`config.mk`:
```
export PLATFORM = ihp-sg13g2
export DESIGN_NAME = mult_share_ctrl
export DESIGN_NICKNAME = d
export VERILOG_FILES = /design/src/rtl/mult_share_ctrl.sv
export SDC_FILE = /design/constraint.sdc
export NUM_CORES = 1
export LEC_CHECK = 0
export ABC_CLOCK_PERIOD_IN_PS = 1300
export BUFFER_PORTS_ARGS = -buffer_cell sg13g2_buf_2
export CORE_MARGIN = 20
export CORE_UTILIZATION = 49
export DETAILED_ROUTE_END_ITERATION = 10
export PLACE_DENSITY = 0.87
export SYNTH_ARGS = -nofsm -noshare
export SYNTH_HDL_FRONTEND = slang
export SYNTH_SLANG_ARGS = --single-unit
```
`constraint.sdc`:
```
create_clock -name clk -period 1.3 [get_ports clk]
set_clock_uncertainty 0.15 [all_clocks]
set_input_delay 0.26 -clock clk [delete_from_list [all_inputs] [get_ports clk]]
set_output_delay 0.26 -clock clk [all_outputs]
set_load 0.05 [all_outputs]
```
`src/rtl/mult_share_ctrl.sv`:
```
`default_nettype none
// ============================================================================
// Module   : mult_share_ctrl
// Purpose  : Round-robin front end sharing one sequential multiplier among
//            NREQ requesters, with result routing and hung-done recovery.
// Revision : 1.0  initial release
// ============================================================================
module mult_share_ctrl #(
  parameter int WIDTH   = 8,
  parameter int NREQ    = 4,
  parameter int TIMEOUT = 64
) (
  input  logic                      clk,
  input  logic                      rst,
  input  logic [NREQ-1:0]           req,
  input  logic [NREQ*WIDTH-1:0]     req_a,
  input  logic [NREQ*WIDTH-1:0]     req_b,
  output logic [NREQ-1:0]           gnt,
  output logic                      rsp_valid,
  output logic [$clog2(NREQ)-1:0]   rsp_id,
  output logic [2*WIDTH-1:0]        rsp_data,
  output logic                      rsp_err,
  output logic                      busy,
  output logic                      mul_rst_n,
  output logic                      mul_en,
  output logic [WIDTH-1:0]          mul_a,
  output logic [WIDTH-1:0]          mul_b,
  input  logic                      mul_done,
  input  logic [2*WIDTH-1:0]        mul_m
);

  localparam int IDW = $clog2(NREQ);
  localparam int CW  = $clog2(TIMEOUT + 1);
  localparam logic [CW-1:0] C_CNT_LAST = CW'(TIMEOUT - 1);

  typedef enum logic [1:0] {
    S_IDLE    = 2'd0,
    S_BUSY    = 2'd1,
    S_RECOVER = 2'd2
  } state_t;

  state_t               state_q, state_d;
  logic [IDW-1:0]       ptr_q, ptr_d;
  logic [IDW-1:0]       id_q, id_d;
  logic [CW-1:0]        cnt_q, cnt_d;
  logic                 mul_en_q, mul_en_d;
  logic [WIDTH-1:0]     mul_a_q, mul_a_d;
  logic [WIDTH-1:0]     mul_b_q, mul_b_d;
  logic                 rsp_valid_q, rsp_valid_d;
  logic                 rsp_err_q, rsp_err_d;
  logic [IDW-1:0]       rsp_id_q, rsp_id_d;
  logic [2*WIDTH-1:0]   rsp_data_q, rsp_data_d;

  logic                 hit_hi, hit_lo;
  logic [IDW-1:0]       pick_hi, pick_lo, pick;
  logic                 gnt_en;
  logic [WIDTH-1:0]     sel_a, sel_b;

  // Requesters above the pointer win first; otherwise wrap to the lowest set one.
  always_comb begin
    hit_hi  = 1'b0;
    hit_lo  = 1'b0;
    pick_hi = '0;
    pick_lo = '0;
    for (int i = 0; i < NREQ; i++) begin
      if (req[i] && !hit_hi && (i > int'(ptr_q))) begin
        hit_hi  = 1'b1;
        pick_hi = IDW'(i);
      end
      if (req[i] && !hit_lo) begin
        hit_lo  = 1'b1;
        pick_lo = IDW'(i);
      end
    end
    pick   = hit_hi ? pick_hi : pick_lo;
    gnt_en = !rst && (state_q == S_IDLE) && (|req);
    gnt    = gnt_en ? (NREQ'(1) << pick) : '0;
  end

  always_comb begin
    sel_a = '0;
    sel_b = '0;
    for (int i = 0; i < NREQ; i++) begin
      if (pick == IDW'(i)) begin
        sel_a = req_a[i*WIDTH +: WIDTH];
        sel_b = req_b[i*WIDTH +: WIDTH];
      end
    end
  end

  always_comb begin
    state_d     = state_q;
    ptr_d       = ptr_q;
    id_d        = id_q;
    cnt_d       = cnt_q;
    mul_en_d    = mul_en_q;
    mul_a_d     = mul_a_q;
    mul_b_d     = mul_b_q;
    rsp_valid_d = 1'b0;
    rsp_err_d   = rsp_err_q;
    rsp_id_d    = rsp_id_q;
    rsp_data_d  = rsp_data_q;
    case (state_q)
      S_IDLE: begin
        if (gnt_en) begin
          mul_a_d  = sel_a;
          mul_b_d  = sel_b;
          id_d     = pick;
          ptr_d    = pick;
          cnt_d    = '0;
          mul_en_d = 1'b1;
          state_d  = S_BUSY;
        end
      end
      S_BUSY: begin
        cnt_d = cnt_q + CW'(1);
        // Done is checked first so a completion on the limit cycle is kept.
        if (mul_done) begin
          rsp_valid_d = 1'b1;
          rsp_err_d   = 1'b0;
          rsp_data_d  = mul_m;
          rsp_id_d    = id_q;
          mul_en_d    = 1'b0;
          state_d     = S_IDLE;
        end else if (cnt_q == C_CNT_LAST) begin
          mul_en_d = 1'b0;
          state_d  = S_RECOVER;
        end
      end
      S_RECOVER: begin
        rsp_valid_d = 1'b1;
        rsp_err_d   = 1'b1;
        rsp_data_d  = '0;
        rsp_id_d    = id_q;
        state_d     = S_IDLE;
      end
      default: state_d = S_IDLE;
    endcase
  end

  always_ff @(posedge clk) begin
    if (rst) begin
      state_q     <= S_IDLE;
      ptr_q       <= IDW'(NREQ - 1);
      id_q        <= '0;
      cnt_q       <= '0;
      mul_en_q    <= 1'b0;
      mul_a_q     <= '0;
      mul_b_q     <= '0;
      rsp_valid_q <= 1'b0;
      rsp_err_q   <= 1'b0;
      rsp_id_q    <= '0;
      rsp_data_q  <= '0;
    end else begin
      state_q     <= state_d;
      ptr_q       <= ptr_d;
      id_q        <= id_d;
      cnt_q       <= cnt_d;
      mul_en_q    <= mul_en_d;
      mul_a_q     <= mul_a_d;
      mul_b_q     <= mul_b_d;
      rsp_valid_q <= rsp_valid_d;
      rsp_err_q   <= rsp_err_d;
      rsp_id_q    <= rsp_id_d;
      rsp_data_q  <= rsp_data_d;
    end
  end

  // The multiplier is held in reset alongside us and for the single recovery cycle.
  assign mul_rst_n = !rst && (state_q != S_RECOVER);
  assign busy      = (state_q != S_IDLE);
  assign mul_en    = mul_en_q;
  assign mul_a     = mul_a_q;
  assign mul_b     = mul_b_q;
  assign rsp_valid = rsp_valid_q;
  assign rsp_err   = rsp_err_q;
  assign rsp_id    = rsp_id_q;
  assign rsp_data  = rsp_data_q;

endmodule
`default_nettype wire

```
Word level (Yosys, flattened, before mapping)
Index checks and enable logic that the tools add are counted.
- input bits: 87
- word-level logic and storage cells: 94
- register bits after elaboration: 50
- output and inout bits: 43
- add/sub/neg operators: 1
- reduce and logical (&&, ||, !) cells: 28
- eq/ne operators: 10
- $lt $le $gt $ge: 3
- multiplexer cells: 40
- shift-type cells: 1
- operators with widths (cell ; number):
    two-way mux 8 bit ; 8
    case mux 16 bit (2 select lines) ; 1
    two-way mux 2 bit ; 9
    two-way mux 16 bit ; 1
    case mux 7 bit (2 select lines) ; 1
    two-way mux 1 bit ; 13
    logical AND 1 bit ; 11
    case mux 2 bit (2 select lines) ; 2
    AND reduction 2 bit ; 4
    adder 7 x 1 -> 7 bit (second input constant) ; 1
    equality test 7 x 6 -> 1 bit (second input constant) ; 1
    two-way mux 7 bit ; 1
    equality test 2 bit (second input constant) ; 3
    zero test 1 bit ; 6
    inequality test 2 bit (second input constant) ; 3
    case mux 1 bit (2 select lines) ; 3
    nonzero test 2 bit ; 3
    equality test 2 x 1 -> 1 bit (second input constant) ; 2
    greater-than comparator 2 bit (first input constant) ; 2
    zero test 2 bit ; 2
    two-way mux 4 bit ; 1
    OR reduction 4 bit ; 1
    left shift 1 x 2 -> 4 bit (first input constant) ; 1
    inequality test 3 bit (second input constant) ; 1
    other kinds (2) ; 2

Logic depth before layout (Yosys ltp)
Gate-level depths: netlist (run 1).
- depth after elaboration: 17
- mapped depth: 7
- depth with buffers taken out: 5

Worst setup path before layout (run 1)
No wires, ideal clock.
- kind: register -> output
- start point: register state_q[1]
- end point: output gnt[3]
- data required time: 0.890 ns
- arrival: 1.124 ns
- buffers on the path: 0
- slack: -0.234 ns
- stages on the path, launching flop included: 6
- cell sequence: dfrbpq_1 or2_1 nand2b_1 nor2_1 nand2_1 a21oi_1
- cells in the longest elaborated chain, start to end: 4
- ends and longest elaborated chain (item ; RTL line ; source):
    start: declaration ; 42 ; state_t state_q, state_d;
    start signal: assignment ; 155 ; state_q <= state_d;
    zero test 2 bit ; 76 ; gnt_en = !rst && (state_q == S_IDLE) && (|req);
    logical AND 1 bit (2 in a row) ; 76 ;
    two-way mux 4 bit ; 77 ; gnt = gnt_en ? (NREQ'(1) << pick) : '0;
    end: declaration ; 18 ; output logic [NREQ-1:0] gnt,
No other way between the ends.

Final worst setup path (run 1)
Same ends and word-level chain as after synthesis.

==> results of run 1 <==
## metrics by stage
step / cell area [um^2] / util, % / setup TNS (ns)
after floorplan: 5090 / - / -0.0114
after global placement: 6500 / 70.5 / -0.842
after detailed placement: 6500 / 70.5 / -2.14
after CTS: 6770 / 73.5 / -0.657
after global routing: 6830 / 74.2 / -1.26
final: 6830 / 74.2 / -0.592
## layout by cell type (no fill, tap or decap), types with 4 or more instances in the layout
master / count
a21oi_2: 5
buf_8: 7
nand2_1: 9
dfrbpq_2: 4
nor2b_2: 4
buf_4: 15
o21ai_1: 28
a21oi_1: 27
inv_1: 14
tiehi: 50
dfrbpq_1: 46
buf_1: 39
nor2_2: 7
nor2_1: 31
a22oi_1: 35
a221oi_1: 18
buf_2: 139
## where the power goes
part	internal [W]	switching, W
registers	0.00220	0.0000402
clock network	0.000269	0.000335
logic	0.000297	0.000450
## per-layer routing
layer | vias up | track usage (%) | part of all wire (%)
Metal1 | 1479 | - | -
Metal2 | 1322 | 23.4 | 52
Metal3 | 146 | 13.7 | 42
Metal4 | 2 | 0.659 | 6.7
Metal5 | - | 0 | 0.054
## layout make-up
cell class,count,area [um^2],area share [%]
Tie cell,50,363,5.31
Inverter,8,43.5,0.637
Multi-Input combinational cell,197,2010,29.4
Clock inverter,6,32.7,0.478
Sequential cell,50,2460,36.0
Timing Repair Buffer,191,1800,26.3
Clock buffer,9,131,1.91
## state kept, by name (all words and copies together) (netlist names)
| name | count |
|---|---|
| cnt_q | 7 |
| id_q | 2 |
| mul_a | 8 |
| mul_b | 8 |
| mul_en | 1 |
| ptr_q | 2 |
| rsp_data | 16 |
| rsp_err | 1 |
| rsp_id | 2 |
| rsp_valid | 1 |
| state_q | 2 |
## worst reg2reg max path: stages (launching register included)
cell,delay (ns)
dfrbpq_2,0.23
buf_1,0.10
nor2b_2,0.13
nor3_2,0.07
buf_2,0.11
buf_4,0.10
a221oi_1,0.18
a21oi_1,0.10
## what timing repair did
action                                  CTS  global route
endpoints found under the hold margin     0             0
pin swaps                                 3             8
endpoints found under the setup margin   10            37
setup buffers                             4             4
gates resized for setup                  13            11
## how the worst max path moves through the flow
stage,startpoint,endpoint,slack (ns),cells after the start
5_1_grt,state_q[1],gnt[3],-0.22,6
6_report,state_q[1],gnt[3],-0.15,6
3_3_place_gp,req[1],cnt_q[1],-0.06,7
4_1_cts,state_q[1],gnt[3],-0.16,6
3_5_place_dp,req[3],mul_a[5],-0.12,8
2_1_floorplan,state_q[0],gnt[3],-0.01,5
## cell families after synthesis
family,after synthesis
other cells,1
flops,50
buf+inv,26
simple gates,80
mux,1
xor+xnor,3
compound gates,113
==> results.yml, run 1 <==
status:
  status: "finished with violations"
  violations: "setup timing"
detailed_routing:
  wl_metal2_um: 6710
  route.metal4.wl_um: 869
  wire_per_inst_um: 25.5
  avgViaCountPerCell: 5.77
  wl_metal3_um: 5430
  finalWirelength_um: 13000
  drt_iter0_markers: 207
  drc: 0
  drtPass1Iterations: 5
  num_vias: 2949
  drtAntennaViolNets: 0
floorplan:
  start_util_pct: 51.0
  num_rows: 25
  nWellTaps: 0
  die_h_um: 138
  dieArea_um2: 19000
  core_area_um2: 9210
  die_w_um: 138
  boundaryPins: 130
critical_path:
  crit_buf_inv: 1
  r2r_start: "ptr_q[1]"
  r2r_end: "mul_a[5]"
  arrival_ns: 1.04
  critPathKind: "reg2out"
  reg2reg_slack_ns: 0.02
  cp_data_required_time_ns: 0.89
  startpoint_type: "flip-flop"
  critPathTopFamily: "simple AND/OR/NAND/NOR gates"
  r2r_cells: 7
  crit_path_cell_trace: "or2_2 -> nand2b_2 -> nor2_2 -> nand2_2 -> a21oi_2 -> buf_8"
  end_kind: "primary output"
  cp_slowest_cell: "dfrbpq_2"
  critPathMaxStageDelay_ns: 0.19
  cp_max_fo: 4
sta:
  finalSetupViolations: 5
  fin_crit_ns: 1.45
  fin_crit_sh_pct: 111
  hold_viol: 0
  hold_slack_ns: 0.0275
  tightestPinTransition_ns: 0.177
  clock.fmax_ghz: 0.690
  relSlewSlack_pct: 93.0
  setup_ws_ns: -0.149
  rsz0062_at_grt: "yes"
  drv_slew: 0
  drv_fanout: 0
placement:
  pre_cts_slack_ns: -0.121
  dp.cells: 488
  port-buffer-count: 129
  dp_hpwl_um: 10500
  gp_congestion: 0.627
finish:
  nNetsFinal: 594
  stdcell_count: 511
  fillerInstances: 417
  antenna_cells: 0
  drive_gt1_share_pct: 37.0
  area_delta_synth_final_pct: 45.4
grt:
  grt_overflow_total: 0
  antenna_found_initial: 0
  grt_pass1_wl_um: 19200
  grt_pass1_vias: 2840
  grt_usage_pct: 9.13
  grt_max_degree: 9
pwr:
  power_w: 0.00359
  p_leak_nw: 195
  vdd_drop_max_mv: 4.66
  powerDensity_nw_per_um2: 526
synthesis:
  yosys.area.top_type: "dfrbpq_1"
  syn-instance-count: 274
  synth_comb_area_leader: "compound AO/OA/AOI/OAI gates"
  synth_warnings: 1
  yosys-top-cells-area: "dfrbpq_1 52%, a22oi_1 8.1%, a21oi_1 5.8%"
  ys_ff_latch: 50
  synth_compound_gate_area_share_pct: 25.5
  yosysTopAreaCellShare_pct: 52.1
  synth_most_common_cell: "dfrbpq_1"
  synth_xor_area_share_pct: 0.927
  syn_area_um2: 4700
  yosys.area_share.simple_pct: 15.0
  syn_avg_cell_area_um2: 17.2
  synthTopCellsByCount: "50 x dfrbpq_1, 35 x a22oi_1, 34 x nor2_1"
  synth.area.mux_share_pct: 0.386
  ys_types: 34
  yosysSeqAreaShare_pct: 52.1
  synthFlopType: "dfrbpq_1"
clocking:
  clkSlewWorstSetupHoldPaths_ns: 0.05
  clkLatencyLatePin_ns: 0.23
  cts.sinks: 50
  cts_buffer_depth: 2
  cts_tree: "built"
  root_buffer: "buf_4"
  cts_buffers: 9
  cts_hold_buf: 0
  cts-htree-levels: 3
worst_hold_path:
  hold_class: "in2reg"
  hold_start: "mul_done"
  worstHoldEndpoint: "state_q[1]"
  worst_hold_path.num_cells: 2
job:
  cap_violations: 0
(Power assumes the default switching activity.)
==> inputs of run 2 (changes only) <==
--- a/config.mk
+++ b/config.mk
@@ -7,7 +7,6 @@
 export LEC_CHECK = 0
 export ABC_CLOCK_PERIOD_IN_PS = 1300
 export BUFFER_PORTS_ARGS = -buffer_cell sg13g2_buf_2
-export CORE_MARGIN = 20
 export CORE_UTILIZATION = 49
 export DETAILED_ROUTE_END_ITERATION = 10
 export PLACE_DENSITY = 0.87
==> results.yml, run 2 (same netlist as run 1, synthesis figures left out) <==
critical_path:
  startpoint: "state_q[0]"
  r2r_cells: 8
  critPathKind: "reg2out"
  r2r_start: "state_q[0]"
  worstSetupEndpoint: "gnt[3]"
  r2r_end: "cnt_q[6]"
  cp_max_fo: 4
  reg2reg_slack_ns: -0.01
  startpoint_type: "flip-flop"
  cp_data_required_time_ns: 0.89
  arrival_ns: 1.06
  end_kind: "primary output"
clocking:
  cts_tree: "built"
  cts_hold_buf: 0
  root_buffer: "buf_4"
  clkLatencyLatePin_ns: 0.23
  cts_buffer_depth: 2
  clkSlewWorstSetupHoldPaths_ns: 0.05
  cts-htree-levels: 3
  cts_buffers: 9
  cts.sinks: 50
placement:
  dpl_cell_area_um2: 6550
  port-buffer-count: 129
  gp_congestion: 0.617
  dp_hpwl_um: 10300
finish:
  regArea_um2: 2460
  stdcell_area_um2: 6940
  layout_common_cells: "129 x buf_2, 50 x tiehi, 48 x buf_1"
  multiInputGateArea_um2: 2000
  area_delta_synth_final_pct: 47.7
  drive_gt1_share_pct: 35.8
  largest_reg_flops: 16
  nNetsFinal: 600
  fillerInstances: 402
  layout.cells.most_common: "buf_2"
  antenna_cells: 0
sta:
  drv_slew: 0
  tightestPinTransition_ns: 0.270
  finalSetupViolations: 8
  hold_viol: 0
  fin_crit_sh_pct: 113
  fin_crit_ns: 1.47
  clock.fmax_ghz: 0.678
  relSlewSlack_pct: 89.2
  drv_fanout: 0
  setup_ws_ns: -0.175
  rsz0062_at_grt: "yes"
floorplan:
  dieArea_um2: 17700
  start_util_pct: 51.0
  die_w_um: 133
  core_area_um2: 9210
  nWellTaps: 0
  boundaryPins: 130
  die_h_um: 133
  num_rows: 25
pwr:
  powerDensity_nw_per_um2: 520
  power_w: 0.00361
  p_leak_nw: 193
  vdd_drop_max_mv: 4.36
detailed_routing:
  finalWirelength_um: 12900
  num_vias: 2883
  drc: 0
  drt_iter0_markers: 236
  avgViaCountPerCell: 5.58
  wire_per_inst_um: 24.9
  drtPass1Iterations: 4
  drtAntennaViolNets: 0
grt:
  grt_pass1_wl_um: 19400
  grt_overflow_total: 0
  antenna_found_initial: 0
  grt_max_degree: 9
  grt_pass1_vias: 2935
  grt_usage_pct: 9.92
worst_hold_path:
  hold_class: "in2reg"
  hold_start: "mul_done"
status:
  violations: "setup timing"
  status: "finished with violations"
job:
  cap_violations: 0
-- run 2: changes by cell type in the layout (fill, tap and decap cells not counted), moves of 2 or more --
cell     delta
buf_4       +2
a21oi_1     +2
buf_8       +5
buf_2      -10
buf_1       +9
a21oi_2     -2
-- run 2: worst max-delay path, cell delays in order (launching register included) --
cell      delay (ns)
dfrbpq_2        0.20
or2_2           0.15
nand2b_1        0.11
nor2_2          0.12
nand2_2         0.07
a21oi_2         0.08
buf_8           0.11
-- run 2: layout make-up --
cell class	instances	area share [%]
flip-flops and latches	50	35.4
multi-input cells	197	28.8
repair buffers	197	27.6
tie cells	50	5.23
clock inverters	6	0.470
clock buffers	9	1.88
inverters	8	0.653
-- run 2: layer usage --
| metal | vias to the layer above | share of wire, % | wire length (um) | track usage [%] |
|---|---|---|---|---|
| Metal2 | 1272 | 53 | 6840 | 27.1 |
| Metal4 | 3 | 6.1 | 786 | 0.294 |
| Metal5 | - | 0.26 | 33 | 0 |
| Metal1 | 1489 | - | - | - |
| Metal3 | 119 | 40 | 5210 | 14.0 |
-- run 2: through the flow --
| step | hold slack, ns | setup WS, ns | TNS, ns | std cells | utilization, % |
|---|---|---|---|---|---|
| after floorplan | 0.129 | -0.0114 | -0.0114 | 323 | - |
| after global placement | 0.134 | -0.0573 | -1.00 | 491 | 71.1 |
| after detailed placement | 0.139 | -0.124 | -2.01 | 491 | 71.1 |
| after CTS | 0.0153 | -0.177 | -0.717 | 509 | 74.1 |
| after global routing | 0.0330 | -0.261 | -2.99 | 517 | 75.4 |
| final | 0.0487 | -0.175 | -0.656 | 517 | 75.4 |
-- run 2: how the worst min path moves through the flow --
stage | to | slack (ns) | cells past startpoint
3_5_place_dp | rsp_id[0] | 0.14 | 2
6_report | state_q[1] | 0.05 | 2
3_3_place_gp | rsp_id[1] | 0.13 | 2
5_1_grt | state_q[1] | 0.03 | 2
4_1_cts | state_q[1] | 0.02 | 2
2_1_floorplan | id_q[1] | 0.13 | 2
-- run 2: repair_timing --
action / 4_1_cts / 5_1_grt
setup endpoints to repair: 6 / 33
setup buffers: 6 / 9
pin swaps: 4 / 6
resized for setup: 15 / 11
-- run 2: where the power goes --
part           total, W  internal (W)  switching [W]
clock network  0.000617      0.000270       0.000348
logic          0.000752      0.000304       0.000448
registers       0.00224       0.00220      0.0000410
total           0.00361       0.00277       0.000836
==> inputs of run 3 (changes only) <==
--- a/config.mk
+++ b/config.mk
@@ -7,9 +7,10 @@
 export LEC_CHECK = 0
 export ABC_CLOCK_PERIOD_IN_PS = 1300
 export BUFFER_PORTS_ARGS = -buffer_cell sg13g2_buf_2
-export CORE_UTILIZATION = 49
+export CORE_UTILIZATION = 50
+export CTS_BUF_LIST = sg13g2_buf_2 sg13g2_buf_4 sg13g2_buf_8
 export DETAILED_ROUTE_END_ITERATION = 10
-export PLACE_DENSITY = 0.87
+export PLACE_DENSITY = 0.89
 export SYNTH_ARGS = -nofsm -noshare
 export SYNTH_HDL_FRONTEND = slang
 export SYNTH_SLANG_ARGS = --single-unit
==> results.yml, run 3 (same netlist as run 1, synthesis figures left out) <==
floorplan:
  core_area_um2: 9120
  boundaryPins: 130
  start_util_pct: 51.5
  dieArea_um2: 17400
  nWellTaps: 0
  die_h_um: 132
  die_w_um: 132
  num_rows: 25
sta:
  setup_ws_ns: -0.235
  drv_fanout: 0
  relSlewSlack_pct: 92.4
  clock.fmax_ghz: 0.652
  finalSetupViolations: 20
  hold_viol: 0
  fin_crit_ns: 1.53
  fin_crit_sh_pct: 118
  rsz0062_at_grt: "yes"
  setup_tns_ns: -1.82
  tightestPinTransition_ns: 0.191
  drv_slew: 0
critical_path:
  r2r_start: "ptr_q[1]"
  r2r_end: "mul_b[6]"
  worstSetupEndpoint: "gnt[0]"
  cp_max_fo: 4
  critPathKind: "reg2out"
  startpoint: "ptr_q[0]"
  startpoint_type: "flip-flop"
  end_kind: "primary output"
  crit_path_cell_trace: "nand2b_2 -> buf_1 -> a22oi_1 -> o21ai_1 -> and2_2 -> buf_8"
  reg2reg_slack_ns: -0.12
  cp_data_required_time_ns: 0.89
  critPathMaxStageDelay_ns: 0.21
  r2r_cells: 10
  arrival_ns: 1.12
  cp_slowest_cell: "dfrbpq_2"
detailed_routing:
  route.metal4.wl_um: 1180
  wl_metal3_um: 5530
  drtAntennaViolNets: 0
  num_vias: 3174
  finalWirelength_um: 14500
  avgViaCountPerCell: 6.07
  drc: 0
  drt_iter0_markers: 413
  wl_metal2_um: 7800
  wire_per_inst_um: 27.7
  drtPass1Iterations: 5
pwr:
  p_leak_nw: 184
  p_int_w: 0.00283
  pwr-share-clk_pct: 16.6
  seqPwrFrac_pct: 60.4
  share_comb_of_total_power_pct: 23.0
  vdd_drop_max_mv: 4.69
  p_switching_w: 0.000881
  powerDensity_nw_per_um2: 519
  p_sw_share_pct: 23.7
clocking:
  clkLatencyLatePin_ns: 0.23
  cts-htree-levels: 3
  cts_buffer_depth: 2
  cts_buffers: 9
  root_buffer: "buf_4"
  cts_tree: "built"
  cts.sinks: 50
  clkSlewWorstSetupHoldPaths_ns: 0.05
placement:
  gp_congestion: 0.625
  port-buffer-count: 129
  dpl_cell_area_um2: 6540
  dp_hpwl_um: 11000
grt:
  grt_pass1_vias: 2990
  grt_usage_pct: 10.8
  grt_max_degree: 9
  grt_overflow_total: 0
  grt_pass1_wl_um: 20800
  antenna_found_initial: 0
worst_hold_path:
  hold_class: "in2reg"
  worst_hold_path.num_cells: 2
finish:
  nNetsFinal: 606
  stdcell_area_um2: 7150
  final_core_util_pct: 78.4
  area_delta_synth_final_pct: 52.2
  antenna_cells: 0
  layout_common_cells: "138 x buf_2, 50 x tiehi, 46 x dfrbpq_1"
  largest_reg_flops: 16
  drive_gt1_share_pct: 38.2
  layout.cells.most_common: "buf_2"
job:
  cap_violations: 0
status:
  status: "finished with violations"
  violations: "setup timing"
[run 3: changes by cell type in the layout (fill, tap and decap cells not counted), moves of 3 or more]
cell     before  now
nor2b_2       3    6
buf_2       129  138
nor2b_1       3    0
buf_4        17   11
buf_1        48   45
a21oi_2       3    6
a21oi_1      29   26
buf_16        0    3
buf_8        12   15
[run 3: repair_timing]
item	CTS	global route
setup endpoints to repair	8	26
gates resized for setup	21	25
setup buffers	9	14
gates cloned	0	0
hold buffers	0	0
pin swaps	9	24
[run 3: how the worst min path moves through the flow]
stage	startpoint	to	slack (ns)
floorplan	id_q[1]	id_q[1]	0.13
global placement	rsp_id[1]	rsp_id[1]	0.13
detailed placement	rsp_id[0]	rsp_id[0]	0.14
CTS	mul_done	state_q[1]	0.01
global route	mul_done	state_q[1]	0.006
finish	mul_done	state_q[1]	0.02
[run 3: layout make-up]
cell class / count / area, um^2
Clock buffer: 9 / 131
Clock inverter: 6 / 32.7
Fill cell: 366 / 1970
Inverter: 8 / 45.4
Multi-Input combinational cell: 197 / 2030
Sequential cell: 50 / 2460
Tie cell: 50 / 363
Timing Repair Buffer: 203 / 2100
[run 3: power groups by stage]
stage	registers (W)	clock network, W	logic (W)
floorplan	0.00240	0	0.000293
global placement	0.00226	0	0.000692
detailed placement	0.00227	0	0.000717
CTS	0.00224	0.000621	0.000754
global route	0.00225	0.000689	0.000907
finish	0.00224	0.000618	0.000853
[run 3: metal layers]
| layer | GRT usage (%) | share of wire, % |
|---|---|---|
| Metal5 | 0 | 0 |
| Metal4 | 0.461 | 8.1 |
| Metal3 | 14.6 | 38 |
| Metal2 | 30.3 | 54 |
[run 3: stage by stage]
stage          std cells  total power, W  hold WS, ns  setup slack [ns]
2_1_floorplan        323         0.00269        0.129           -0.0114
3_3_place_gp         491         0.00295        0.131           -0.0836
3_5_place_dp         491         0.00298        0.143            -0.156
4_1_cts              513         0.00361       0.0122            -0.154
5_1_grt              523         0.00384      0.00603            -0.300
6_report             523         0.00371       0.0245            -0.235
[run 3: worst max-delay path, delay by kind of cell (launching register included)]
kind	cells	cell delay (ns)
buffers and inverters	2	0.17
flip-flops	1	0.21
AO/OA/AOI/OAI	2	0.22
AND/OR/NAND/NOR	2	0.27
